File: src/rtl/fc_input_layer.sv
// -----------------------------------------------------------------------------
// fc_input_layer
//   Serial-to-parallel front end for a fully connected layer. Words are popped
//   one at a time from an upstream first-word-fall-through FIFO and written into
//   consecutive slots of a LAYER_HEIGHT-word vector. Once every slot has been
//   written, the vector is presented on data_o with valid_o=1 and held until the
//   consumer accepts it with yumi_i. Words are passed through bit-exact.
//
// Parameters
//   LAYER_HEIGHT : words per assembled vector (>= 2)
//   WORD_SIZE    : bits per word
//
// Ports
//   clk_i    in   clock, rising edge
//   reset_i  in   synchronous active-high reset
//   data_i   in   FIFO head word, valid while empty_i=0
//   empty_i  in   FIFO empty flag
//   ren_o    out  FIFO pop strobe
//   data_o   out  assembled vector, meaningful while valid_o=1
//   valid_o  out  data_o holds a complete vector
//   yumi_i   in   consumer accepts data_o (only while valid_o=1)
//
// Build option
//   FC_INPUT_REVERSE_EN : when defined, the k-th popped word of a pass goes to
//                         data_o[LAYER_HEIGHT-1-k] instead of data_o[k].
//
// States
//   state | meaning
//   FILL  | popping words into slots, ren_o follows ~empty_i
//   FULL  | vector complete, valid_o=1, waiting for yumi_i
// -----------------------------------------------------------------------------
module fc_input_layer #(
    parameter int LAYER_HEIGHT = 13,
    parameter int WORD_SIZE    = 16
) (
    input  logic                                   clk_i,
    input  logic                                   reset_i,
    input  logic [WORD_SIZE-1:0]                   data_i,
    input  logic                                   empty_i,
    output logic                                   ren_o,
    output logic [LAYER_HEIGHT-1:0][WORD_SIZE-1:0] data_o,
    output logic                                   valid_o,
    input  logic                                   yumi_i
);

    localparam int CNT_W = $clog2(LAYER_HEIGHT);
    localparam logic [CNT_W-1:0] LAST_CNT = CNT_W'(LAYER_HEIGHT - 1);

    typedef enum logic {
        S_FILL = 1'b0,
        S_FULL = 1'b1
    } state_t;

    state_t                                 r_state;
    state_t                                 w_next_state;
    logic [CNT_W-1:0]                       r_count;
    logic [LAYER_HEIGHT-1:0][WORD_SIZE-1:0] r_data;
    logic                                   w_pop;
    logic                                   w_last;
    logic [CNT_W-1:0]                       w_slot;

    // A pop is exactly a cycle where the FIFO is being strobed.
    assign w_pop  = ren_o;
    assign w_last = (r_count == LAST_CNT);

`ifdef FC_INPUT_REVERSE_EN
    assign w_slot = LAST_CNT - r_count;
`else
    assign w_slot = r_count;
`endif

    // State register
    always_ff @(posedge clk_i) begin
        if (reset_i) begin
            r_state <= S_FILL;
        end else begin
            r_state <= w_next_state;
        end
    end

    // Next-state logic
    always_comb begin
        w_next_state = r_state;
        case (r_state)
            S_FILL: if (w_pop && w_last) w_next_state = S_FULL;
            S_FULL: if (yumi_i)          w_next_state = S_FILL;
            default:                     w_next_state = S_FILL;
        endcase
    end

    // Output logic; reset gates ren_o so nothing is popped while reset is held.
    always_comb begin
        ren_o   = 1'b0;
        valid_o = 1'b0;
        case (r_state)
            S_FILL: ren_o   = ~empty_i & ~reset_i;
            S_FULL: valid_o = 1'b1;
            default: begin
                ren_o   = 1'b0;
                valid_o = 1'b0;
            end
        endcase
    end

    // Slot counter wraps to 0 on the last pop so the next pass starts cleanly.
    always_ff @(posedge clk_i) begin
        if (reset_i) begin
            r_count <= '0;
        end else if (w_pop) begin
            if (w_last) begin
                r_count <= '0;
            end else begin
                r_count <= r_count + 1'b1;
            end
        end
    end

    // Only the addressed slot is written; untouched slots keep stale words.
    always_ff @(posedge clk_i) begin
        if (reset_i) begin
            r_data <= '0;
        end else if (w_pop) begin
            r_data[w_slot] <= data_i;
        end
    end

    assign data_o = r_data;

endmodule

File: config.mk
export PLATFORM = asap7
export DESIGN_NAME = fc_input_layer
export DESIGN_NICKNAME = d
export VERILOG_FILES = /design/src/rtl/fc_input_layer.sv
export SDC_FILE = /design/constraint.sdc
export NUM_CORES = 1
export LEC_CHECK = 0
export BUFFER_PORTS_ARGS = -buffer_cell BUFx3_ASAP7_75t_R
export CAP_MARGIN = 20
export CORE_MARGIN = 1
export CORE_UTILIZATION = 55
export CORNER = TC
export DETAILED_ROUTE_END_ITERATION = 12
export HOLD_SLACK_MARGIN = 5.0
export PLACE_DENSITY = 0.82
export SYNTH_ARGS = -nofsm -noshare
export SYNTH_HDL_FRONTEND = slang
export SYNTH_SLANG_ARGS = --single-unit
File: constraint.sdc
# times in ps, capacitances in fF
create_clock -name clk_i -period 340 [get_ports clk_i]
set_input_delay 34 -clock clk_i [delete_from_list [all_inputs] [get_ports clk_i]]
set_output_delay 34 -clock clk_i [all_outputs]
set_load 0.5 [all_outputs]
; After elaboration in Yosys (flattened, before gate mapping)
; Cells that the tools add are included.
[totals]
register_bits = 213
inputBits = 20
out_inout_bits = 210
word_cells = 34
[op_classes]
add_sub_neg = 1
n_lt_le_gt_ge = 2
n_eq_ne = 1
mux = 9
n_bitwise = 4
n_reduce_logical = 2
[ops]
columns = op, n
row1 = $bwmux W208, 1
row2 = $demux W16 S4, 1
row3 = $mux W16, 1
row4 = $lt A4 B5 Y1 const B, 1
row5 = $add A4 B1 Y4 const B, 1
row6 = $eq A4 B4 Y1 const B, 1
row7 = $ge A4 B1 Y1 const B, 1
row8 = $mux W1, 4
row9 = $mux W4, 1
row10 = $not A1 Y1, 3
row11 = $logic_and A1 B1 Y1, 2
row12 = $pmux W1 S2, 1
row13 = $and A1 B1 Y1, 1

; Depth between registers and ports, before layout
; Gate-level depths: netlist of run 1.
[depth]
ltp_word = 6
depth_mapped = 8
mapped_depth_nobuf = 5

; Worst setup path after synthesis of run 1
; Ideal clock, no wire load.
[synth_path]
path_kind = register -> register
start = reg r_count[3]
end = reg r_data, in the netlist data_o[16]
setup_ps = 20.1
arrival_ps = 241.9
required_time_ps = 319.9
setup_slack_ps = 78.0
path_stages_with_launch = 7
n_path_buf = 2
period_less_slack_ps = 262.0
path_cell_list = DFFHQNx1 -> BUFx4f -> NAND2x1 -> OR5x2 -> BUFx6f -> NAND2x1 -> OA211x2
[synth_via]
elab_chain_cells = 5
word_cells_on_any_way = 6
cone_classes = 2 x order compare / 3 x mux / 1 x reduce/logical
[synth_lines]
columns = item, line_no
row1 = "start, declared", 56  ; logic [CNT_W-1:0] r_count;
row2 = "start signal, assigned", 113  ; r_count <= r_count + 1'b1;
row3 = $lt A4 B5 Y1 (not written as such) or $ge A4 B1 Y1 (tied branches), 123  ; r_data[w_slot] <= data_i;
row4 = $logic_and A1 B1 Y1 (not written as such), 123
row5 = $mux W16 (not written as such), 123
row6 = $demux W16 S4 *, 123
row7 = $bwmux W208 *, 123
row8 = "end signal, assigned by index", 123
row9 = "end, declared", 57  ; logic [LAYER_HEIGHT-1:0][WORD_SIZE-1:0] r_data;
; Every way passes the cells marked *; elsewhere a longest branch is shown, timed or not.
; A chain may end at the register's enable or synchronous reset.

; Worst setup path in the final report of run 1
[layout_path]
start = reg r_state
end = out ren_o
[layout_via]
elab_chain_cells = 1
[layout_lines]
columns = item, line_no
row1 = "start, declared", 54  ; state_t r_state;
row2 = "start signal, assigned", 77  ; r_state <= w_next_state;
row3 = $mux W1, 95  ; case (r_state)
row4 = "end, declared", 40  ; output logic ren_o,
; Every way passes these cells.

==> flow_metrics.py, run 1 <==
metrics = {
    "outcome": {
        "status": "finished clean",
    },
    "worst_setup_path": {
        "critPathSlowestCell": "DFFHQNx2",
        "startpoint": "r_state",
        "rr_endpoint": "data_o[167]",
        "startpoint_type": "flop",
        "critPathCaptureType": "output port",
        "worstPathMaxFanout": 10,
        "r2r_slack_ps": 39,
        "rr_startpoint": "r_count[3]",
        "cp.buffers_inverters": 3,
        "required_ps": 306,
        "max_stage_delay_ps": 78,
        "crit_type": "reg2out",
        "cp_data_arrival_time_ps": 286,
        "ff2ff_path_depth": 5,
        "cp_cell_sequence": "INVx2, OR3x1, INVx1, BUFx3",
        "cp_top_family": "flip-flops",
    },
    "clocking": {
        "h-tree-depth": 1,
        "cts_tree": "built",
        "cts_sinks": 213,
        "root_buffer": "BUFx4",
        "clk_pin_slew_ps": 16,
        "clkLatencyLatePin_ps": 96,
        "clk_path_buf_depth": 3,
        "cts_buffers": 25,
        "cts_setup_buffers": 0,
    },
    "logic_synthesis": {
        "yosys-top-cells-area": "DFFHQNx1 49%, OA211x2 18%, INVx1 7.8%, NAND2x1 6.9%, AO21x1 6.6%",
        "yosys.area.top_type_share": 0.487,
        "syn_inst": 997,
        "syn_nets": 1017,
        "postSynthAreaPerCell_sq_um": 0.128,
        "synth_seq_cells": 213,
        "ys.warnings.count": 1,
        "synth_area_leader_cell": "DFFHQNx1",
        "ys_types": 28,
        "netlist_area_sq_um": 128,
        "yosysSeqAreaShare": 0.487,
    },
    "routing": {
        "totalWireLength_mm": 3.19,
        "vias_per_cell": 7.37,
        "dr.pass1.iters": 7,
        "vias": 10100,
        "drtIter0Drc": 297,
        "drc_errors": 0,
        "wl_per_cell_microns": 2.33,
        "ant_nets": 0,
    },
    "floorplanning": {
        "die_w_microns": 17.2,
        "coreArea_sq_um": 229,
        "core.rowCount": 56,
        "die_area_sq_um": 297,
        "die_h_microns": 17.2,
        "start_util": 0.556,
        "ioPinCount": 230,
    },
    "grt": {
        "grtUsagem2": 0.310,
        "grt_max_degree": 84,
        "globalRoute.busiestLayer": "M2",
        "grt_first_pass_wirelength_mm": 4.78,
        "grt-ovfl-total": 0,
        "m4_usage": 0.0442,
        "grt_pass1_vias": 8808,
        "grt_use_total": 0.124,
        "grt_use_m3": 0.234,
    },
    "placed_design": {
        "io_buffers": 229,
        "gp_congestion": 0.568,
        "dpl.hpwl_mm": 2.01,
    },
    "hold_path": {
        "min_to": "data_o[142]",
        "min_path_cells": 4,
        "min_from": "data_i[14]",
        "hp-class": "in2reg",
    },
    "finish": {
        "n_antenna_cell": 0,
        "areaGrowthSynthToFinish_pct": 21.7,
        "final_util": 0.677,
        "num-nets-final": 1255,
        "drive_gt1_frac": 0.453,
    },
    "job": {
        "cap_violations": 0,
    },
    "timing": {
        "fmax_ghz": 3.13,
        "max-slew-margin-rel": 0.594,
        "hold_viol": 0,
        "tns_ps": 0,
        "setup_viol": 0,
        "fin_crit_sh": 0.940,
        "rsz0062_at_grt": "no",
        "min_period_ps": 320,
        "max_slew.worst_pin.slew_ps": 130,
        "maxSlewViolCount": 0,
        "finalClockSkew_ps": 7.52,
    },
    "pwr": {
        "powerDensity_mw_per_mm2": 9330,
        "ir_drop_v": 0.00384,
        "p_leak_uw": 0.176,
    },
}
==> logic make-up after synthesis <==
kind of cell / synth area share
buf+inv: 0.141
simple gates: 0.111
flops: 0.487
xor+xnor: 0.00251
compound gates: 0.259
==> power breakdown <==
part | switching, uW | internal [uW] | total, uW
Clock | 258 | 322 | 580
Sequential | 4.61 | 758 | 763
Combinational | 61.6 | 43.2 | 105
Total | 324 | 1120 | 1450
==> state kept, by name, summed over array words and instances (netlist names) <==
register	cells
data_o	208
r_state	1
r_count	4
==> layout by cell type, fill, tap and decap left out, types with 2 or more instances in the layout <==
cell type / count
BUFx3: 245
INVx1: 226
DFFHQNx1: 212
OA211x2: 198
NAND2x1: 101
AO21x1: 96
BUFx2: 62
BUFx8: 22
OR3x1: 15
OAI21x1: 11
OR5x1: 7
BUFx6f: 7
OR2x2: 6
BUFx4f: 6
AND4x1: 5
AND2x2: 4
OR4x1: 4
AND3x1: 4
BUFx4: 3
INVx3: 2
NAND2x2: 2
NOR2x1: 2
XNOR2x2: 2
OA21x2: 2
BUFx10: 2
==> worst max-delay path by stage <==
stage	slack, ps	to	cells after the start
floorplan	78	data_o[16]	6
global placement	48	data_o[167]	5
detailed placement	44	data_o[167]	5
CTS	7	ren_o	4
global route	7	ren_o	4
finish	20	ren_o	4
==> Yosys cell counts, drive strengths merged <==
master / n
INV: 228
DFFHQN: 213
OA211: 198
NAND2: 103
AO21: 96
BUF: 92
OR3: 15
OAI21: 11
OR5: 8
OR2: 7
AND4: 5
AND2: 4
AND3: 4
OR4: 4
NOR2: 3
OA21: 2
XNOR2: 2
AND5: 1
AOI21: 1
==> worst min-delay path: stages <==
cell and delay (ps):
BUFx2 15, BUFx2 17, BUFx3 20, OA211x2 31
==> area by class of cell <==
| cell class | instances | area (sq um) |
|---|---|---|
| fill | 1164 | 74.2 |
| sequential | 213 | 62.1 |
| multi-input combinational | 464 | 47.6 |
| timing repair buffer | 303 | 26.2 |
| inverter | 228 | 10.0 |
| clock buffer | 44 | 6.07 |
| tap | 112 | 3.27 |
| clock inverter | 1 | 0.0729 |
==> per-stage QoR <==
| stage | total power, uW | setup slack, ps | instance area [sq um] | hold slack [ps] | instances |
|---|---|---|---|---|---|
| 4_1_cts | 1450 | 6.63 | 155 | 5.02 | 1357 |
| 3_5_place_dp | 881 | 43.5 | 145 | 58.2 | 1269 |
| 2_1_floorplan | 854 | 78.0 | 128 | 42.5 | 997 |
| 6_report | 1450 | 20.3 | 155 | 10.2 | 1365 |
| 5_1_grt | 1480 | 6.62 | 155 | 6.05 | 1365 |
| 3_3_place_gp | 881 | 47.9 | 145 | 57.6 | 1269 |
==> layer usage <==
layer,routed length (microns),part of all wire
M2,1140,0.36
M3,1450,0.46
M4,506,0.16
M5,84,0.026
M6,0,0
M7,0,0
==> what timing repair did <==
item / 4_1_cts / 5_1_grt
resized for setup: 0 / 1
endpoints found under the hold margin: 188 / 31
endpoints found under the setup margin: 0 / 1
hold buffers: 43 / 8
No activity file was read; power rests on OpenSTA's default activity.
==> run 2: changes to the inputs <==
--- a/config.mk
+++ b/config.mk
@@ -5,14 +5,16 @@
 export SDC_FILE = /design/constraint.sdc
 export NUM_CORES = 1
 export LEC_CHECK = 0
+export ABC_AREA = 1
 export BUFFER_PORTS_ARGS = -buffer_cell BUFx3_ASAP7_75t_R
 export CAP_MARGIN = 20
 export CORE_MARGIN = 1
-export CORE_UTILIZATION = 55
+export CORE_UTILIZATION = 57
 export CORNER = TC
+export CTS_CLUSTER_DIAMETER = 20
 export DETAILED_ROUTE_END_ITERATION = 12
 export HOLD_SLACK_MARGIN = 5.0
-export PLACE_DENSITY = 0.82
+export PLACE_DENSITY = 0.83
 export SYNTH_ARGS = -nofsm -noshare
 export SYNTH_HDL_FRONTEND = slang
 export SYNTH_SLANG_ARGS = --single-unit
==> flow_metrics.py, run 2 <==
metrics = {
    "outcome": {
        "status": "finished clean",
    },
    "timing": {
        "finalClockSkew_ps": 6.44,
        "max-slew-margin-rel": 0.289,
        "setup_viol": 0,
        "maxSlewViolCount": 0,
        "fmax_ghz": 3.29,
        "hold_viol": 0,
        "min_period_ps": 304,
        "max_slew.worst_pin.slew_ps": 228,
        "tns_ps": 0,
        "fin_crit_sh": 0.893,
        "rsz0062_at_grt": "no",
    },
    "clocking": {
        "h-tree-depth": 1,
        "clk_path_buf_depth": 3,
        "cts_sinks": 213,
        "cts_tree": "built",
        "cts_buffers": 25,
        "root_buffer": "BUFx4",
        "clk_pin_slew_ps": 15,
        "clkLatencyLatePin_ps": 96,
    },
    "pwr": {
        "powerDensity_mw_per_mm2": 8140,
        "p_switching_uw": 374,
        "pwr-share-comb": 0.110,
        "p_int_uw": 1090,
        "seq_power_share": 0.519,
        "p_sw_frac": 0.256,
        "clkPwrFrac": 0.371,
        "p_leak_uw": 0.183,
        "ir_drop_v": 0.00523,
    },
    "logic_synthesis": {
        "syn_inst": 1217,
        "synth_top_flop_cell": "DFFHQNx1",
        "synth_seq_cells": 213,
        "yosys.area.top_type_share": 0.406,
        "yosysMostFrequentCell": "INVx1",
        "syn_nets": 1237,
        "yosys-top-cells-area": "DFFHQNx1 41%, OAI21x1 16%, NOR2x1 8.5%, AND2x2 7.4%, NAND3x1 7.3%",
        "yosysSeqAreaShare": 0.406,
        "ys.warnings.count": 1,
        "async_flop_share": 0,
        "ys_types": 26,
        "postSynthAreaPerCell_sq_um": 0.126,
        "synth_area_leader_cell": "DFFHQNx1",
        "netlist_top_cells_count": "231 x INVx1, 213 x DFFHQNx1, 209 x OAI21x1",
        "netlist_area_sq_um": 153,
    },
    "finish": {
        "num-nets-final": 1452,
        "nFillCells": 1365,
        "layout_commonest_cell": "BUFx3",
        "drive_gt1_frac": 0.334,
        "final_cell_mix": "243 x BUFx3, 230 x INVx1, 213 x DFFHQNx1, 209 x OAI21x1, 149 x NOR2x1",
        "areaGrowthSynthToFinish_pct": 17.1,
        "final_cell_count_no_fill": 1564,
        "largest_register_ffs": 208,
        "n_antenna_cell": 0,
    },
    "placed_design": {
        "dpl.hpwl_mm": 2.16,
        "io_buffers": 229,
        "gp_congestion": 0.556,
        "dp.cells": 1478,
    },
    "worst_setup_path": {
        "crit_type": "reg2reg",
        "critPathCaptureType": "flop",
        "cp_data_arrival_time_ps": 392,
        "required_ps": 428,
        "worstPathMaxFanout": 32,
        "startpoint_type": "flop",
    },
    "grt": {
        "grt_max_degree": 65,
        "grt_first_pass_wirelength_mm": 5.19,
        "grt_use_total": 0.119,
        "grt_pass1_vias": 9639,
        "grt-ovfl-total": 0,
    },
    "routing": {
        "wl_per_cell_microns": 2.17,
        "vias": 10600,
        "dr.pass1.iters": 4,
        "vias_per_cell": 6.77,
        "ant_nets": 0,
        "drc_errors": 0,
        "drtIter0Drc": 233,
        "totalWireLength_mm": 3.40,
    },
    "floorplanning": {
        "start_util": 0.579,
        "die_area_sq_um": 338,
        "die_w_microns": 18.4,
        "ioPinCount": 230,
        "coreArea_sq_um": 264,
        "core.rowCount": 60,
        "die_h_microns": 18.4,
    },
    "hold_path": {
        "hp-class": "in2reg",
    },
    "job": {
        "cap_violations": 0,
    },
}
run 2: cell types whose count changed after synthesis, sizes merged, moves of 8 or more:
cell / change
OR3: -15
AND3: +13
OA211: -197
NAND3: +72
AO21: -94
OAI21: +198
AOI21: +64
AND2: +127
NAND2: -95
INV: +8
OR5: -8
BUF: +16
NOR2: +149
run 2: worst paths after layout:
check / startpoint / to / slack, ps / cells after the start
setup / recovery: r_count[1] / data_o[138] / 36 / 5
hold / removal: data_i[7] / data_o[71] / 8 / 4
setup reg to reg: r_count[1] / data_o[138] / 36 / 5
hold reg to reg: data_o[46] / data_o[46] / 63 / 3
run 2: cells by family after synthesis:
| kind of cell | share of synthesized area |
|---|---|
| AO/OA/AOI/OAI | 0.211 |
| XOR/XNOR | 0.00105 |
| buffers and inverters | 0.124 |
| flip-flops | 0.406 |
| AND/OR/NAND/NOR | 0.258 |
run 2: cell type report:
cell class,instances,area (sq um),share of cell area
clock inverter,1,0.0729,0.000407
tap,120,3.50,0.0195
multi-input combinational,660,72.0,0.401
sequential,213,62.1,0.346
inverter,236,10.5,0.0584
timing repair buffer,296,25.8,0.144
clock buffer,38,5.37,0.0299
run 2: per-layer routing:
layer	wire length (microns)	GRT usage	up-vias
M1	-	-	4113
M2	1220	0.274	5613
M3	1690	0.244	694
M4	352	0.0285	169
M5	138	0.0304	0
M6	0	0	0
M7	0	0	-
run 2: power by group through the flow:
stage / logic (uW) / registers, uW / clock network (uW)
2_1_floorplan: 130 / 779 / 0
3_5_place_dp: 150 / 781 / 0
5_1_grt: 167 / 756 / 566
6_report: 161 / 757 / 542
4_1_cts: 160 / 757 / 542
3_3_place_gp: 149 / 781 / 0
run 2: worst max-delay path, stage by stage (launching register included):
cell      delay [ps]
DFFHQNx1          79
NAND2x2           34
INVx4             36
NAND3x2           82
AND2x2            43
NOR2x1            12
run 2: per-stage QoR:
step	total power, uW	hold WS [ps]	setup WS, ps	util	cell area (sq um)
finish	1460	8.32	36.4	0.679	179
global route	1490	5.47	25.2	0.679	179
CTS	1460	5.00	39.1	0.677	179
detailed placement	931	63.8	43.8	0.645	170
global placement	930	62.0	49.9	0.645	170
floorplan	909	47.3	90.0	-	153
run 2: what timing repair did:
| item | in CTS | in global routing |
|---|---|---|
| setup buffers | 1 | 0 |
| resized for setup | 1 | 0 |
| endpoints found under the setup margin | 1 | 0 |
| hold buffers | 41 | 5 |
| endpoints found under the hold margin | 197 | 8 |
==> run 3: changes to the inputs <==
--- a/config.mk
+++ b/config.mk
@@ -9,12 +9,12 @@
 export BUFFER_PORTS_ARGS = -buffer_cell BUFx3_ASAP7_75t_R
 export CAP_MARGIN = 20
 export CORE_MARGIN = 1
-export CORE_UTILIZATION = 57
+export CORE_UTILIZATION = 51
 export CORNER = TC
 export CTS_CLUSTER_DIAMETER = 20
 export DETAILED_ROUTE_END_ITERATION = 12
 export HOLD_SLACK_MARGIN = 5.0
-export PLACE_DENSITY = 0.83
+export PLACE_DENSITY = 0.78
 export SYNTH_ARGS = -nofsm -noshare
 export SYNTH_HDL_FRONTEND = slang
 export SYNTH_SLANG_ARGS = --single-unit
==> constraint.sdc (replaced) <==
# times in ps, capacitances in fF
create_clock -name clk_i -period 250 [get_ports clk_i]
set_input_delay 25 -clock clk_i [delete_from_list [all_inputs] [get_ports clk_i]]
set_output_delay 25 -clock clk_i [all_outputs]
set_load 0.5 [all_outputs]
==> flow_metrics.py, run 3 (same netlist as run 2, synthesis figures left out) <==
metrics = {
    "outcome": {
        "status": "finished, violations left",
        "violations": "negative setup slack",
    },
    "pwr": {
        "power_uw": 2130,
        "ir_drop_v": 0.00491,
        "p_leak_uw": 0.211,
        "powerDensity_mw_per_mm2": 11000,
    },
    "worst_setup_path": {
        "cp_cell_sequence": "INVx2, NOR3x2, BUFx3, BUFx3, NAND2x2, BUFx6f, BUFx12f, OAI21x1, AOI21x1",
        "ff2ff_path_depth": 9,
        "startpoint": "r_state",
        "cp_data_arrival_time_ps": 342,
        "critPathSlowestCell": "DFFHQNx1",
        "critPathCaptureType": "flop",
        "startpoint_type": "flop",
        "rr_startpoint": "r_state",
        "max_stage_delay_ps": 57,
        "worstPathMaxFanout": 15,
        "rr_endpoint": "data_o[4]",
        "r2r_slack_ps": -14,
        "required_ps": 327,
        "crit_type": "reg2reg",
        "timing.critical_path.mode_cell": "BUFx3",
    },
    "finish": {
        "drive_gt1_frac": 0.381,
        "layout_commonest_cell": "BUFx3",
        "final_util": 0.658,
        "areaGrowthSynthToFinish_pct": 26.3,
        "num-nets-final": 1544,
        "final_cell_mix": "251 x BUFx3, 230 x INVx1, 213 x DFFHQNx1, 209 x OAI21x1, 146 x NOR2x1",
        "final_cell_count_no_fill": 1666,
        "n_antenna_cell": 0,
        "final_area_sq_um": 193,
        "nFillCells": 1461,
        "largest_register_ffs": 208,
    },
    "timing": {
        "fmax_ghz": 3.79,
        "maxSlewViolCount": 0,
        "max_slew.worst_pin.slew_ps": 214,
        "hold_viol": 0,
        "min_period_ps": 264,
        "setup_viol": 153,
        "max-slew-margin-rel": 0.331,
        "finalClockSkew_ps": 7.39,
        "rsz0062_at_grt": "yes",
        "tns_ps": -929,
        "setup_ws_ps": -14.1,
        "fin_crit_sh": 1.06,
    },
    "clocking": {
        "root_buffer": "BUFx4",
        "clkLatencyLatePin_ps": 100,
        "clk_path_buf_depth": 3,
        "clk_pin_slew_ps": 16,
        "cts_tree": "built",
        "h-tree-depth": 1,
        "cts_sinks": 213,
        "cts_buffers": 26,
    },
    "routing": {
        "drc_errors": 0,
        "ant_nets": 0,
        "vias": 11200,
        "drtIter0Drc": 191,
        "dr.pass1.iters": 4,
        "totalWireLength_mm": 3.77,
        "m2_length_mm": 1.34,
        "vias_per_cell": 6.70,
        "wl_m3_mm": 1.84,
        "wl_per_cell_microns": 2.26,
        "wl_m4_microns": 434,
    },
    "floorplanning": {
        "die_w_microns": 19.3,
        "die_h_microns": 19.3,
        "coreArea_sq_um": 294,
        "ioPinCount": 230,
        "die_area_sq_um": 373,
        "core.rowCount": 63,
        "start_util": 0.521,
    },
    "hold_path": {
        "min_to": "data_o[27]",
        "hp-class": "in2reg",
        "min_from": "reset_i",
        "min_path_cells": 4,
    },
    "grt": {
        "grt-ovfl-total": 0,
        "grt_use_total": 0.117,
        "grt_max_degree": 60,
        "grt_first_pass_wirelength_mm": 5.46,
        "grt_pass1_vias": 10100,
    },
    "placed_design": {
        "io_buffers": 229,
        "gp_congestion": 0.555,
        "place_area_sq_um": 175,
        "dpl.hpwl_mm": 2.34,
        "dp.cells": 1519,
    },
    "job": {
        "cap_violations": 0,
    },
}
run 3: cell types whose count changed in the layout (fill, tap and decap cells not counted), moves of 3 or more:
cell and change:
BUFx6f +47, BUFx2 +28, BUFx3 +8, BUFx12f +6, NAND3x1 -5, NAND3x2 +5
NOR2x1 -3, NOR2x2 +3
run 3: per-stage QoR:
step | hold WS (ps) | setup WS [ps]
global placement | 55.3 | 10.0
global route | 7.04 | -19.6
CTS | 6.44 | -11.1
finish | 7.82 | -14.1
detailed placement | 54.6 | 6.85
floorplan | 38.3 | 0.0497
run 3: metal layers:
layer / GRT usage / part of all wire / vias to the layer above
M6: 0 / 0 / 0
M3: 0.239 / 0.49 / 737
M1: - / - / 4297
M7: 0 / 0 / -
M5: 0.0306 / 0.041 / 0
M4: 0.0321 / 0.12 / 176
M2: 0.265 / 0.36 / 5953
run 3: cell type report:
cell class | count | area [sq um] | share of cell area
Sequential cell | 213 | 62.1 | 0.321
Timing Repair Buffer | 387 | 37.8 | 0.195
Tap cell | 126 | 3.67 | 0.0190
Clock inverter | 1 | 0.0729 | 0.000377
Clock buffer | 43 | 6.46 | 0.0334
Multi-Input combinational cell | 660 | 72.8 | 0.377
Inverter | 236 | 10.5 | 0.0541
run 3: worst max path at each step:
stage / cells past startpoint / end / slack (ps)
6_report: 9 / data_o[4] / -14
5_1_grt: 8 / data_o[66] / -20
4_1_cts: 4 / ren_o / -11
3_5_place_dp: 6 / data_o[50] / 7
3_3_place_gp: 6 / data_o[50] / 10
2_1_floorplan: 6 / data_o[118] / 0.05
run 3: timing repair:
item / 4_1_cts / 5_1_grt
gates cloned: 1 / 21
setup buffers: 2 / 6
hold buffers: 73 / 0
pin swaps: 1 / 2
gates resized for setup: 9 / 72
endpoints found under the setup margin: 1 / 181
hold endpoints to repair: 213 / 0
run 3: power breakdown:
group | total (uW) | switching, uW | internal [uW]
registers | 1030 | 3.68 | 1020
clock network | 845 | 365 | 479
logic | 254 | 169 | 85.4
total | 2130 | 538 | 1590
run 3: worst max-delay path: cells and delay by family, from the launching register on:
family	cells	cell delay (ps)
flip-flops	1	57
buffers and inverters	5	112
AND/OR/NAND/NOR	2	38
AO/OA/AOI/OAI	2	28
